File: src/rtl/adc_pkg.sv
// Shared definitions for the ADC conversion sequencer.
//   adc_state_e : sequencer FSM states
//   ADC_BITS    : converter result width
//   ARM_TIMEOUT / CONV_TIMEOUT : watchdog limits in sclk cycles
//   MIN_SAMPLE_PERIOD : smallest usable SAMPLE_PERIOD
//   next_chan() : round-robin channel pick
package adc_pkg;

  localparam int unsigned ADC_BITS          = 10;
  localparam int unsigned ARM_TIMEOUT       = 3;
  localparam int unsigned CONV_TIMEOUT      = 20;
  localparam int unsigned MIN_SAMPLE_PERIOD = 20;

  typedef enum logic [2:0] {
    StIdle    = 3'd0,
    StStart   = 3'd1,
    StArm     = 3'd2,
    StConvert = 3'd3,
    StCapture = 3'd4,
    StGap     = 3'd5
  } adc_state_e;

  // Lowest enabled channel index after 'last', wrapping around. Caller
  // guarantees mask is nonzero.
  function automatic logic next_chan(input logic last, input logic [1:0] mask);
    if (last) next_chan = mask[0] ? 1'b0 : 1'b1;
    else      next_chan = mask[1] ? 1'b1 : 1'b0;
  endfunction

endpackage

File: src/rtl/adc_avg4.sv
// Four-entry moving average of raw ADC results for one channel.
//   clk_i, rst_i : clock, asynchronous active-high reset
//   load_i       : accept din_i this cycle
//   preload_i    : with load_i, fill the whole history with din_i
//   din_i        : raw converter result
//   avg_o        : registered (sum of last 4) >> 2
module adc_avg4
  import adc_pkg::*;
(
  input  logic                clk_i,
  input  logic                rst_i,
  input  logic                load_i,
  input  logic                preload_i,
  input  logic [ADC_BITS-1:0] din_i,
  output logic [ADC_BITS-1:0] avg_o
);

  logic [ADC_BITS-1:0] hist_q [4];
  logic [ADC_BITS-1:0] hist_d [4];
  logic [ADC_BITS+1:0] sum_q, sum_d;
  logic [ADC_BITS-1:0] avg_q, avg_d;

  always_comb begin
    for (int i = 0; i < 4; i++) hist_d[i] = hist_q[i];
    sum_d = sum_q;
    avg_d = avg_q;
    if (load_i) begin
      if (preload_i) begin
        for (int i = 0; i < 4; i++) hist_d[i] = din_i;
        sum_d = {din_i, 2'b00};
      end else begin
        hist_d[0] = din_i;
        for (int i = 1; i < 4; i++) hist_d[i] = hist_q[i-1];
        // Running sum: drop the oldest entry, add the newest.
        sum_d = sum_q - {2'b00, hist_q[3]} + {2'b00, din_i};
      end
      avg_d = sum_d[ADC_BITS+1:2];
    end
  end

  always_ff @(posedge clk_i or posedge rst_i) begin
    if (rst_i) begin
      for (int i = 0; i < 4; i++) hist_q[i] <= '0;
      sum_q <= '0;
      avg_q <= '0;
    end else begin
      for (int i = 0; i < 4; i++) hist_q[i] <= hist_d[i];
      sum_q <= sum_d;
      avg_q <= avg_d;
    end
  end

  assign avg_o = avg_q;

endmodule

File: src/rtl/adc_sequencer.sv
// Autonomous conversion scheduler for a 2-channel 10-bit SPI ADC.
// Issues a start pulse every SAMPLE_PERIOD sclk cycles (minimum 20),
// round-robins over enabled channels, captures each result per channel and
// flags a stalled converter via a sticky watchdog fault.
// Optional build macro ADC_SEQ_AVG_EN: sample0/1 become 4-sample averages.
// Ports:
//   sclk, reset        : clock, asynchronous active-high reset
//   enable, chan_mask  : run control and per-channel enables
//   ncs, voltage       : converter chip select (low = busy) and result
//   start, channel     : one-cycle start pulse and channel select
//   sample0, sample1   : latest result per channel
//   sample_valid/_chan : update strobe and channel of that update
//   busy, fault        : not-idle flag, sticky watchdog flag
module adc_sequencer
  import adc_pkg::*;
#(
  parameter int unsigned SAMPLE_PERIOD = 32
) (
  input  logic                sclk,
  input  logic                reset,
  input  logic                enable,
  input  logic [1:0]          chan_mask,
  input  logic                ncs,
  input  logic [ADC_BITS-1:0] voltage,
  output logic                start,
  output logic                channel,
  output logic [ADC_BITS-1:0] sample0,
  output logic [ADC_BITS-1:0] sample1,
  output logic                sample_valid,
  output logic                sample_chan,
  output logic                busy,
  output logic                fault
);

  localparam int unsigned CntW = $clog2(SAMPLE_PERIOD + CONV_TIMEOUT + 8);

  adc_state_e      state_q, state_d;
  logic [CntW-1:0] period_q, period_d;
  logic [4:0]      tmo_q, tmo_d;
  logic            channel_q, channel_d;
  logic            first_q, first_d;
  logic            fault_q, fault_d;
  logic            valid_q, valid_d;
  logic            schan_q, schan_d;
  logic            capture, restart, go;

  assign go = enable && (chan_mask != 2'b00);

  always_comb begin
    state_d   = state_q;
    period_d  = (period_q == '1) ? period_q : period_q + 1'b1;
    tmo_d     = tmo_q + 1'b1;
    channel_d = channel_q;
    first_d   = first_q;
    fault_d   = fault_q;
    valid_d   = 1'b0;
    schan_d   = schan_q;
    capture   = 1'b0;
    case (state_q)
      StIdle: begin
        if (!enable) fault_d = 1'b0;
        if (go) state_d = StStart;
      end
      StStart: begin
        tmo_d   = '0;
        state_d = StArm;
      end
      StArm: begin
        if (!ncs) begin
          tmo_d   = '0;
          state_d = StConvert;
        end else if (tmo_q == 5'(ARM_TIMEOUT - 1)) begin
          fault_d = 1'b1;
          state_d = StGap;
        end
      end
      StConvert: begin
        if (ncs) begin
          // Result is registered on entry to CAPTURE so the strobe and the
          // new sample are visible together during the CAPTURE cycle.
          capture = 1'b1;
          valid_d = 1'b1;
          schan_d = channel_q;
          state_d = StCapture;
        end else if (tmo_q == 5'(CONV_TIMEOUT - 1)) begin
          fault_d = 1'b1;
          state_d = StGap;
        end
      end
      StCapture: state_d = StGap;
      StGap: begin
        if (period_q >= CntW'(SAMPLE_PERIOD - 1)) state_d = go ? StStart : StIdle;
      end
      default: state_d = StIdle;
    endcase

    // Channel only moves on entry to START; after reset channel 0 goes first.
    if (state_d == StStart && state_q != StStart) begin
      channel_d = next_chan(first_q ? 1'b1 : channel_q, chan_mask);
      first_d   = 1'b0;
      period_d  = '0;
    end
    restart = (state_q == StIdle) && (state_d == StStart);
  end

  always_ff @(posedge sclk or posedge reset) begin
    if (reset) begin
      state_q   <= StIdle;
      period_q  <= '0;
      tmo_q     <= '0;
      channel_q <= 1'b0;
      first_q   <= 1'b1;
      fault_q   <= 1'b0;
      valid_q   <= 1'b0;
      schan_q   <= 1'b0;
    end else begin
      state_q   <= state_d;
      period_q  <= period_d;
      tmo_q     <= tmo_d;
      channel_q <= channel_d;
      first_q   <= first_d;
      fault_q   <= fault_d;
      valid_q   <= valid_d;
      schan_q   <= schan_d;
    end
  end

`ifdef ADC_SEQ_AVG_EN
  // Per-channel preload flag: the first capture after reset or a restart
  // from IDLE seeds that channel's whole history.
  logic [1:0] fresh_q, fresh_d;

  always_comb begin
    fresh_d = fresh_q;
    if (restart) fresh_d = 2'b11;
    if (capture) fresh_d[channel_q] = 1'b0;
  end

  always_ff @(posedge sclk or posedge reset) begin
    if (reset) fresh_q <= 2'b11;
    else       fresh_q <= fresh_d;
  end

  adc_avg4 u_avg0 (
    .clk_i    (sclk),
    .rst_i    (reset),
    .load_i   (capture && !channel_q),
    .preload_i(fresh_q[0]),
    .din_i    (voltage),
    .avg_o    (sample0)
  );

  adc_avg4 u_avg1 (
    .clk_i    (sclk),
    .rst_i    (reset),
    .load_i   (capture && channel_q),
    .preload_i(fresh_q[1]),
    .din_i    (voltage),
    .avg_o    (sample1)
  );
`else
  logic [ADC_BITS-1:0] sample0_q, sample1_q;
  logic                unused_restart;

  assign unused_restart = restart;

  always_ff @(posedge sclk or posedge reset) begin
    if (reset) begin
      sample0_q <= '0;
      sample1_q <= '0;
    end else if (capture) begin
      if (channel_q) sample1_q <= voltage;
      else           sample0_q <= voltage;
    end
  end

  assign sample0 = sample0_q;
  assign sample1 = sample1_q;
`endif

  assign start        = (state_q == StStart);
  assign busy         = (state_q != StIdle);
  assign channel      = channel_q;
  assign fault        = fault_q;
  assign sample_valid = valid_q;
  assign sample_chan  = schan_q;

endmodule
File: config.mk
export PLATFORM = asap7
export DESIGN_NAME = adc_sequencer
export DESIGN_NICKNAME = d
export VERILOG_FILES = /design/src/rtl/adc_pkg.sv /design/src/rtl/adc_avg4.sv /design/src/rtl/adc_sequencer.sv
export SDC_FILE = /design/constraint.sdc
export NUM_CORES = 1
export LEC_CHECK = 0
export BUFFER_PORTS_ARGS = -buffer_cell BUFx4_ASAP7_75t_R
export CAP_MARGIN = 20
export CORE_UTILIZATION = 35
export CORNER = TC
export CTS_CLUSTER_DIAMETER = 25
export DETAILED_ROUTE_END_ITERATION = 8
export MAX_ROUTING_LAYER = M5
export PLACE_DENSITY = 0.54
export SLEW_MARGIN = 20
export SYNTH_ARGS = -nofsm -noshare
export SYNTH_HDL_FRONTEND = slang
export SYNTH_HIERARCHICAL = 1
export SYNTH_MINIMUM_KEEP_SIZE = 0
export SYNTH_SLANG_ARGS = --single-unit
export TNS_END_PERCENT = 1
File: constraint.sdc
# times in ps, capacitances in fF
create_clock -name sclk -period 310 [get_ports sclk]
set_input_delay 62 -clock sclk [delete_from_list [all_inputs] [get_ports sclk]]
set_output_delay 62 -clock sclk [all_outputs]
set_load 0.5 [all_outputs]
==> results of run 1 <==
-- sequential cells by signal, summed over array words and instances, names as in the netlist --
signal        cells
state_q           3
sample_chan       1
sample0          10
sample1          10
first_q           1
sample_valid      1
channel           1
period_q          6
fault             1
tmo_q             5
-- metal layers --
layer | up-vias | GRT usage
M3 | 115 | 0.1100
M6 | 0 | -
M7 | - | -
M2 | 1137 | 0.1396
M5 | 0 | 0.01717
M1 | 786 | -
M4 | 20 | 0.01917
-- worst max-delay path by stage --
stage	startpoint	endpoint	slack [ps]
final	channel	channel	30
after global routing	channel	channel	17
after CTS	state_q[0]	busy	28
after detailed placement	period_q[1]	channel	46
after global placement	period_q[1]	channel	46
after floorplan	period_q[1]	channel	65
-- where the power goes --
part / leakage [nW] / switching (mW) / internal [mW]
Clock: 0.921 / 0.0503 / 0.0396
Combinational: 16.7 / 0.165 / 0.246
Sequential: 6.76 / 0.0442 / 0.246
-- cell families after synthesis --
family | after synthesis | share of synthesized area
simple gates | 48 | 0.1553
compound gates | 63 | 0.2168
fa+ha+maj | 1 | 0.004613
xor+xnor | 2 | 0.01128
other cells | 1 | 0.001538
buf+inv | 49 | 0.09072
flops | 39 | 0.5197
-- worst max-delay path, delay by kind of cell, from the launching register on --
kind | cells | cell delay, ps
buffers and inverters | 2 | 97
flip-flops | 1 | 67
-- placed cells by master, fill, tap and decap left out, drive strengths merged --
cell type / n
AND4: 3
OR2: 3
OA21: 28
DFFASRHQN: 39
OAI21: 3
XNOR2: 1
OA211: 3
NAND2: 9
AND2: 7
NAND3: 1
XOR2: 1
OR5: 2
NOR2: 4
INV: 40
OR3: 6
AO21: 27
BUF: 55
AOI21: 2
MAJ: 1
TIEHI: 39
AND5: 1
AND3: 12
-- final cells by class --
class | count | area (µm²) | area share
well taps | 66 | 1.925 | 0.05234
flip-flops and latches | 39 | 14.78 | 0.4021
clock inverters | 1 | 0.08748 | 0.002379
clock buffers | 7 | 0.7144 | 0.01943
tie cells | 39 | 1.706 | 0.04639
repair buffers | 48 | 4.797 | 0.1305
multi-input cells | 114 | 11.04 | 0.3002
inverters | 39 | 1.720 | 0.04679
==> key figures, run 1 <==
CTS
  – Clock Tree Root: BUFx2
  – CTS tree: done
  – Clk sink count: 39
  – Num CTS Buffers: 5
  – H-tree levels: 2
  – Post-cts sizing count: 0
  – Clk slew on worst S/H paths: 39 ps
  – Hold buffers post-CTS: 0
  – Clk buf depth: 2
  – Setup Fix Bufs, Post-CTS: 0
  – Clk Latency, worst-skew pair: 54 ps

STA
  – RSZ-0062 raised after global routing: false
  – Total negative slack: 0 ps
  – Hold_ws: 30.23 ps
  – Final slew viol count: 0
  – Worst Max-Slew Pin Slew: 108.2 ps
  – Clock Skews: 4.826 ps
  – Post-route setup slack: 30.41 ps
  – Final setup fails: 0
  – Relative slew slack: 0.6620
  – Fmax: 3577 MHz
  – Minimum clock period: 279.6 ps
  – Hold Vio Cnt, Final: 0
  – Final period utilization: 0.9019

Drt
  – Antenna Violating Nets Remaining: 0
  – WL/cell: 1.541 µm
  – Max Used Layer: M5
  – Drt pass-1 iters: 4
  – M2 WL: 236 µm
  – Routed length on M4: 39 µm
  – 1st-iter DRT viols: 71
  – Routed wl M3: 250 µm
  – DR DRC count: 0
  – Drt total wl: 544 µm
  – DR vias: 2,058
  – DR vias/cell: 5.830

Synthesis
  – Asr flop ratio synth: 1.000
  – Yosys reg bits: 39
  – Yosys cell types: 27
  – Ranking of synthesized cells by area: DFFASRHQNx1 (52%), OA21x2 (10%), AO21x1 (8.0%), INVx1 (5.8%), AND3x1 (3.7%)
  – Top-count cell post-synth: DFFASRHQNx1
  – YS warnings: 32
  – Post-synth top cells: DFFASRHQNx1 (39), INVx1 (38), OA21x2 (28)
  – Mapped Avg Cell Area: 0.1401 µm²
  – Post-synth top area share: 0.5197
  – Mapped Area: 28.45 µm²
  – Post-synthesis sequential area ratio: 0.5197
  – Synth Instances: 203
  – Leading area contributor after synthesis: DFFASRHQNx1
  – Post-synth top flop: DFFASRHQNx1

Global route
  – First-pass GRT wire length: 908 µm
  – Largest net degree at the start of global routing: 19
  – Aggregate global-route resource usage: 0.07596
  – Remaining Overflow, GRT: 0
  – Vias in the first global route: 1,928

Min path
  – Hold WC Path Type: in -> reg
  – Hold path depth: 2
  – Hold wc startpoint: voltage[1]
  – Min-Delay Endpoint: sample1[1]

Worst setup path
  – WS Path Type: reg -> out
  – Largest fanout on the critical path: 13
  – Setup slack, reg-to-reg: 40 ps
  – WP data arrival: 218 ps
  – Critical path capture point type: output port
  – Startpoint types: flop
  – FF-to-FF End: sample0[0]
  – Critical-path top delay cell: DFFASRHQNx1
  – Critical Path RT: 248 ps
  – FF-to-FF Start: state_q[1]
  – R2R depth: 6
  – Cell Chain, Critical Path: INVx1 -> BUFx4
  – Critical Path Max Stage Delay: 67 ps

Placed design
  – Area post-placement: 35.97 µm²
  – I/O Buffers: 41
  – Post-DP HPWL: 414 µm
  – Gp weighted congestion: 0.5261
  – Dpl ws: 45.54 ps
  – Placed insts: 345

Finish
  – Layout Utilization: 0.4604
  – Fillers: 451
  – Final instance area: 36.77 µm²
  – Nets: 302
  – Fin cells: 353
  – Synth-to-Final Area Change: 29.27%
  – Share of cells above drive strength 1: 0.3589
  – Ant diodes: 0

Floorplan
  – Die span in y: 11.02 µm
  – Initial Utilization: 0.3562
  – Die width: 11.02 µm
  – Core region area: 79.87 µm²
  – Die Area: 121.3 µm²
  – Std-Cell Rows: 33
  – I/O Pins: 42

Run status
  – Run status: complete, no violations

Pwr
  – Pwr dens: 21,510 mW/mm²
  – Total Power: 0.7910 mW
  – Leak: 24.38 nW
  – Peak supply drop: 0.004415 V

Job
  – Max Cap Viol: 0
No activity file was read; power rests on OpenSTA's default activity.
==> run 2, diff against run 1 <==
==> constraint.sdc (replaced) <==
# times in ps, capacitances in fF
create_clock -name sclk -period 310 [get_ports sclk]
set_input_delay 0 -clock sclk [delete_from_list [all_inputs] [get_ports sclk]]
set_output_delay 0 -clock sclk [all_outputs]
set_load 0.5 [all_outputs]
==> run 2 against run 1 <==
Die area did not move. Flip-flop and latch count did not move. Critical path depth rose by 3. Total power rose by 1.3%. First-iteration DRC count fell by 51%. Clock power rose by 3.4%. Final area rose by 5.4%. Global-route usage rose by 0.13 points. Register-to-register slack improved by 6 ps. Largest power group unchanged. Critical endpoint is now channel.
==> key figures, run 2 (synthesis results as in run 1) <==
Finish
  – Ant diodes: 0
  – Most frequent cells in the layout: BUFx4 (41), DFFASRHQNx1 (39), TIEHIx1 (39)
  – Reg area: 14.78 µm²
  – Synth-to-Final Area Change: 36.18%
  – Share of cells above drive strength 1: 0.4121
  – Final instance area: 38.74 µm²
  – Nets: 328
  – Fillers: 450
  – Footprint of the multi-input gates: 11.04 µm²
  – Commonest non-fill, non-tap cell in the layout: BUFx4
  – Fin cells: 379
  – Layout Utilization: 0.4850

Global route
  – M2 Use GR: 0.1427
  – Aggregate global-route resource usage: 0.07723
  – Largest net degree at the start of global routing: 27
  – Top Usage Layer GRT: M2
  – M3 Use GR: 0.1125
  – First-pass GRT wire length: 938 µm
  – Remaining Overflow, GRT: 0
  – Routing usage on M4: 0.01884
  – Vias in the first global route: 2,013

Floorplan
  – Initial Utilization: 0.3562
  – Die width: 11.02 µm
  – Std-Cell Rows: 33
  – Core region area: 79.87 µm²
  – I/O Pins: 42
  – Die Area: 121.3 µm²
  – Die span in y: 11.02 µm

CTS
  – Clk sink count: 39
  – Num CTS Buffers: 5
  – Post-cts sizing count: 0
  – Clk Latency, worst-skew pair: 54 ps
  – H-tree levels: 2
  – Clk slew on worst S/H paths: 39 ps
  – CTS tree: done
  – Setup Fix Bufs, Post-CTS: 0
  – Clk buf depth: 2
  – Clock Tree Root: BUFx2

Worst setup path
  – WP buf/inv: 1
  – Critical-path top delay cell: DFFASRHQNx1
  – Startpoint types: flop
  – Critical Path Max Stage Delay: 88 ps
  – WS Path Type: reg -> reg
  – Cell Chain, Critical Path: OR5x1 -> AO21x1 -> AO21x2 -> INVx2 -> OA21x2
  – Critical Path RT: 352 ps
  – Critical path capture point type: flop
  – Largest fanout on the critical path: 7
  – Delay-heaviest family, CP: flip-flops
  – WP data arrival: 305 ps

Placed design
  – Post-DP HPWL: 406 µm
  – Gp weighted congestion: 0.5273
  – I/O Buffers: 41
  – Dpl ws: 49.11 ps
  – Placed insts: 345
  – Area post-placement: 36.03 µm²

Drt
  – Drt total wl: 561 µm
  – 1st-iter DRT viols: 35
  – WL/cell: 1.480 µm
  – DR vias/cell: 5.602
  – DR DRC count: 0
  – DR vias: 2,123
  – Antenna Violating Nets Remaining: 0
  – Drt pass-1 iters: 2

Job
  – Max Cap Viol: 0

Min path
  – Hold WC Path Type: in -> reg

Pwr
  – Gate power share: 0.522
  – Switching share of power: 0.3270
  – Sequential share of power: 0.362
  – Leak: 26.37 nW
  – Clock power share: 0.116
  – Total Power: 0.8012 mW
  – Peak supply drop: 0.003961 V
  – Switching pwr: 0.2620 mW
  – Pwr dens: 20,680 mW/mm²
  – P_int: 0.5392 mW

STA
  – Final slew viol count: 0
  – Total negative slack: 0 ps
  – Minimum clock period: 263.7 ps
  – Post-route setup slack: 46.30 ps
  – Hold Vio Cnt, Final: 0
  – Final period utilization: 0.8507
  – Hold_ws: 4.054 ps
  – Relative slew slack: 0.6117
  – Worst Max-Slew Pin Slew: 124.3 ps
  – Clock Skews: 5.068 ps
  – Final setup fails: 0
  – RSZ-0062 raised after global routing: false
  – Fmax: 3792 MHz

Run status
  – Run status: complete, no violations
[run 2: path summary, 6_finish.rpt]
path	start	end	slack, ps	cells after the start
setup / recovery	period_q[1]	channel	46	5
hold / removal	voltage[4]	sample1[4]	4	4
setup reg to reg	period_q[1]	channel	46	5
hold reg to reg	first_q	first_q	64	1
max in group asynchronous	reset	first_q	198	5
min in group asynchronous	reset	sample0[7]	9	4
[run 2: what timing repair did]
action	CTS	global route
endpoints found under the setup margin	0	0
hold buffers	24	2
endpoints found under the hold margin	35	2
[run 2: final cells by class]
cell class | count | area share
multi-input combinational | 114 | 0.2849
tap | 66 | 0.04968
tie | 39 | 0.04403
timing repair buffer | 74 | 0.1743
sequential | 39 | 0.3816
clock buffer | 7 | 0.01919
inverter | 39 | 0.04441
clock inverter | 1 | 0.001882
[run 2: metal layers]
metal  share of wire  wire length (µm)  vias up
M1                 -                 -      838
M2              0.45               251     1182
M3              0.46               259       84
M4             0.057                32       19
M5             0.030                17        0
M6                 0                 0        0
M7                 0                 0        -
[run 2: power groups by stage]
stage          clock (mW)  sequential (mW)  combinational (mW)
2_1_floorplan           0            0.290               0.297
3_3_place_gp            0            0.296               0.415
3_5_place_dp            0            0.296               0.416
4_1_cts            0.0944            0.290               0.423
5_1_grt            0.0983            0.295               0.443
6_report           0.0930            0.290               0.418
[run 2: worst reg2reg max path: stages, from the launching register on]
cell	delay (ps)
DFFASRHQNx1	88
OR5x1	64
AO21x1	26
AO21x2	34
INVx2	17
OA21x2	23
==> run 3, diff against run 2 <==
--- a/config.mk
+++ b/config.mk
@@ -7,12 +7,12 @@
 export LEC_CHECK = 0
 export BUFFER_PORTS_ARGS = -buffer_cell BUFx4_ASAP7_75t_R
 export CAP_MARGIN = 20
-export CORE_UTILIZATION = 35
+export CORE_UTILIZATION = 42
 export CORNER = TC
 export CTS_CLUSTER_DIAMETER = 25
 export DETAILED_ROUTE_END_ITERATION = 8
 export MAX_ROUTING_LAYER = M5
-export PLACE_DENSITY = 0.54
+export PLACE_DENSITY = 0.63
 export SLEW_MARGIN = 20
 export SYNTH_ARGS = -nofsm -noshare
 export SYNTH_HDL_FRONTEND = slang
==> run 3 against run 2 <==
Utilization up 9.6 points. First-iteration DRC count up 17%. Register-to-register slack worse by 9 ps. Routed wire length down 2.1%. Global-route usage up 1.3 points. Final area down 0.98%. Critical path depth up 1. Setup slack worse by 9.4 ps. Die area down 14%.
==> key figures, run 3 (synthesis results as in run 1) <==
Run status
  – Run status: complete, no violations

Worst setup path
  – Critical-path top delay cell: DFFASRHQNx1
  – WP buf/inv: 2
  – WS Path Type: reg -> reg
  – Critical Path RT: 346 ps
  – Critical path capture point type: flop
  – Critical Path Max Stage Delay: 68 ps
  – Startpoint types: flop
  – Largest fanout on the critical path: 18
  – Cell Chain, Critical Path: INVx1 -> AND2x2 -> AND3x1 -> BUFx3 -> AO21x1 -> OA21x2
  – Delay-heaviest family, CP: simple AND/OR/NAND/NOR gates
  – WP data arrival: 309 ps

Drt
  – DR vias: 2,153
  – Routed length on M4: 48 µm
  – M2 WL: 209 µm
  – DR vias/cell: 5.803
  – DR DRC count: 0
  – WL/cell: 1.480 µm
  – Routed wl M3: 273 µm
  – Antenna Violating Nets Remaining: 0
  – 1st-iter DRT viols: 41
  – Drt pass-1 iters: 4
  – Drt total wl: 549 µm

Min path
  – Hold WC Path Type: in -> async

Placed design
  – Post-DP HPWL: 404.5 µm
  – I/O Buffers: 41
  – Gp weighted congestion: 0.5603

Job
  – Max Cap Viol: 0

Pwr
  – P_int: 0.5381 mW
  – Peak supply drop: 0.003972 V
  – Sequential share of power: 0.364
  – Switching pwr: 0.2619 mW
  – Gate power share: 0.521
  – Clock power share: 0.115
  – Switching share of power: 0.3273
  – Pwr dens: 20,860 mW/mm²
  – Leak: 26.06 nW

STA
  – Relative slew slack: 0.6804
  – Fmax: 3662 MHz
  – Final setup fails: 0
  – Final slew viol count: 0
  – Worst Max-Slew Pin Slew: 102.3 ps
  – RSZ-0062 raised after global routing: false
  – Clock Skews: 5.303 ps
  – Hold Vio Cnt, Final: 0
  – Hold_ws: 1.948 ps
  – Total negative slack: 0 ps
  – Minimum clock period: 273.1 ps
  – Final period utilization: 0.8809

CTS
  – Clock Tree Root: BUFx2
  – Clk slew on worst S/H paths: 38 ps
  – Clk Latency, worst-skew pair: 53 ps
  – CTS tree: done
  – Clk buf depth: 2
  – H-tree levels: 2
  – Setup Fix Bufs, Post-CTS: 0
  – Clk sink count: 39
  – Num CTS Buffers: 5

Finish
  – Fillers: 389
  – Ant diodes: 0
  – Share of cells above drive strength 1: 0.4084
  – Synth-to-Final Area Change: 34.85%
  – Most frequent cells in the layout: BUFx4 (41), DFFASRHQNx1 (39), TIEHIx1 (39)
  – Commonest non-fill, non-tap cell in the layout: BUFx4
  – Nets: 326

Global route
  – First-pass GRT wire length: 919 µm
  – Vias in the first global route: 2,052
  – Aggregate global-route resource usage: 0.08978
  – Largest net degree at the start of global routing: 19
  – Remaining Overflow, GRT: 0

Floorplan
  – Die Area: 104.6 µm²
  – Die span in y: 10.23 µm
  – Initial Utilization: 0.4307
  – I/O Pins: 42
  – Std-Cell Rows: 30
  – Core region area: 66.05 µm²
  – Die width: 10.23 µm
run 3: routing by layer:
metal  global-route usage  vias to the layer above  share of wire
M7                      -                        -              0
M6                      -                        0              0
M5                0.01960                        0          0.033
M4                0.02404                       23          0.087
M3                 0.1436                      103           0.50
M2                 0.1485                     1193           0.38
M1                      -                      834              -
run 3: worst paths after layout:
kind                            start          to  slack [ps]  cells past startpoint
max                        state_q[1]  sample1[1]          37                      6
min                             reset    tmo_q[1]           2                      4
max reg2reg                state_q[1]  sample1[1]          37                      6
min reg2reg                   first_q     first_q          64                      1
max in group asynchronous       reset     first_q         210                      5
min in group sclk          voltage[6]  sample0[6]           5                      4
run 3: area by class of cell:
cell class              instances  area, µm²  share of cell area
clock buffers                   7     0.7436             0.01938
inverters                      39      1.720             0.04485
clock inverters                 1    0.07290            0.001900
repair buffers                 72      6.546              0.1707
flip-flops and latches         39      14.78              0.3854
tie cells                      39      1.706             0.04447
well taps                      60      1.750             0.04561
multi-input cells             114      11.04              0.2877
run 3: worst register-to-register path, delay by kind of cell (launching register included):
kind,cells,stage delay (ps)
AOI/OAI and AO/OA,2,52
buffers and inverters,2,63
DFF,1,68
and+or+nand+nor,2,74
run 3: what timing repair did:
action / CTS / global route
gates resized for setup: 0 / 0
hold buffers: 24 / 0
hold endpoints to repair: 32 / 0
run 3: power by group through the flow:
| stage | logic, mW | clock network [mW] | registers (mW) |
|---|---|---|---|
| after global placement | 0.410 | 0 | 0.296 |
| after detailed placement | 0.414 | 0 | 0.297 |
| after floorplan | 0.297 | 0 | 0.290 |
| final | 0.417 | 0.0923 | 0.291 |
| after global routing | 0.439 | 0.0972 | 0.296 |
| after CTS | 0.420 | 0.0936 | 0.291 |
run 3: through the flow:
stage / util / setup slack (ps) / instance area (µm²) / instances / total power, mW
floorplan: - / 64.72 / 30.11 / 241 / 0.5876
global placement: 0.5419 / 50.12 / 35.79 / 339 / 0.7051
detailed placement: 0.5419 / 46.89 / 35.79 / 339 / 0.7106
CTS: 0.5808 / 40.00 / 38.36 / 371 / 0.8047
global route: 0.5808 / 31.21 / 38.36 / 371 / 0.8315
finish: 0.5808 / 36.91 / 38.36 / 371 / 0.8001
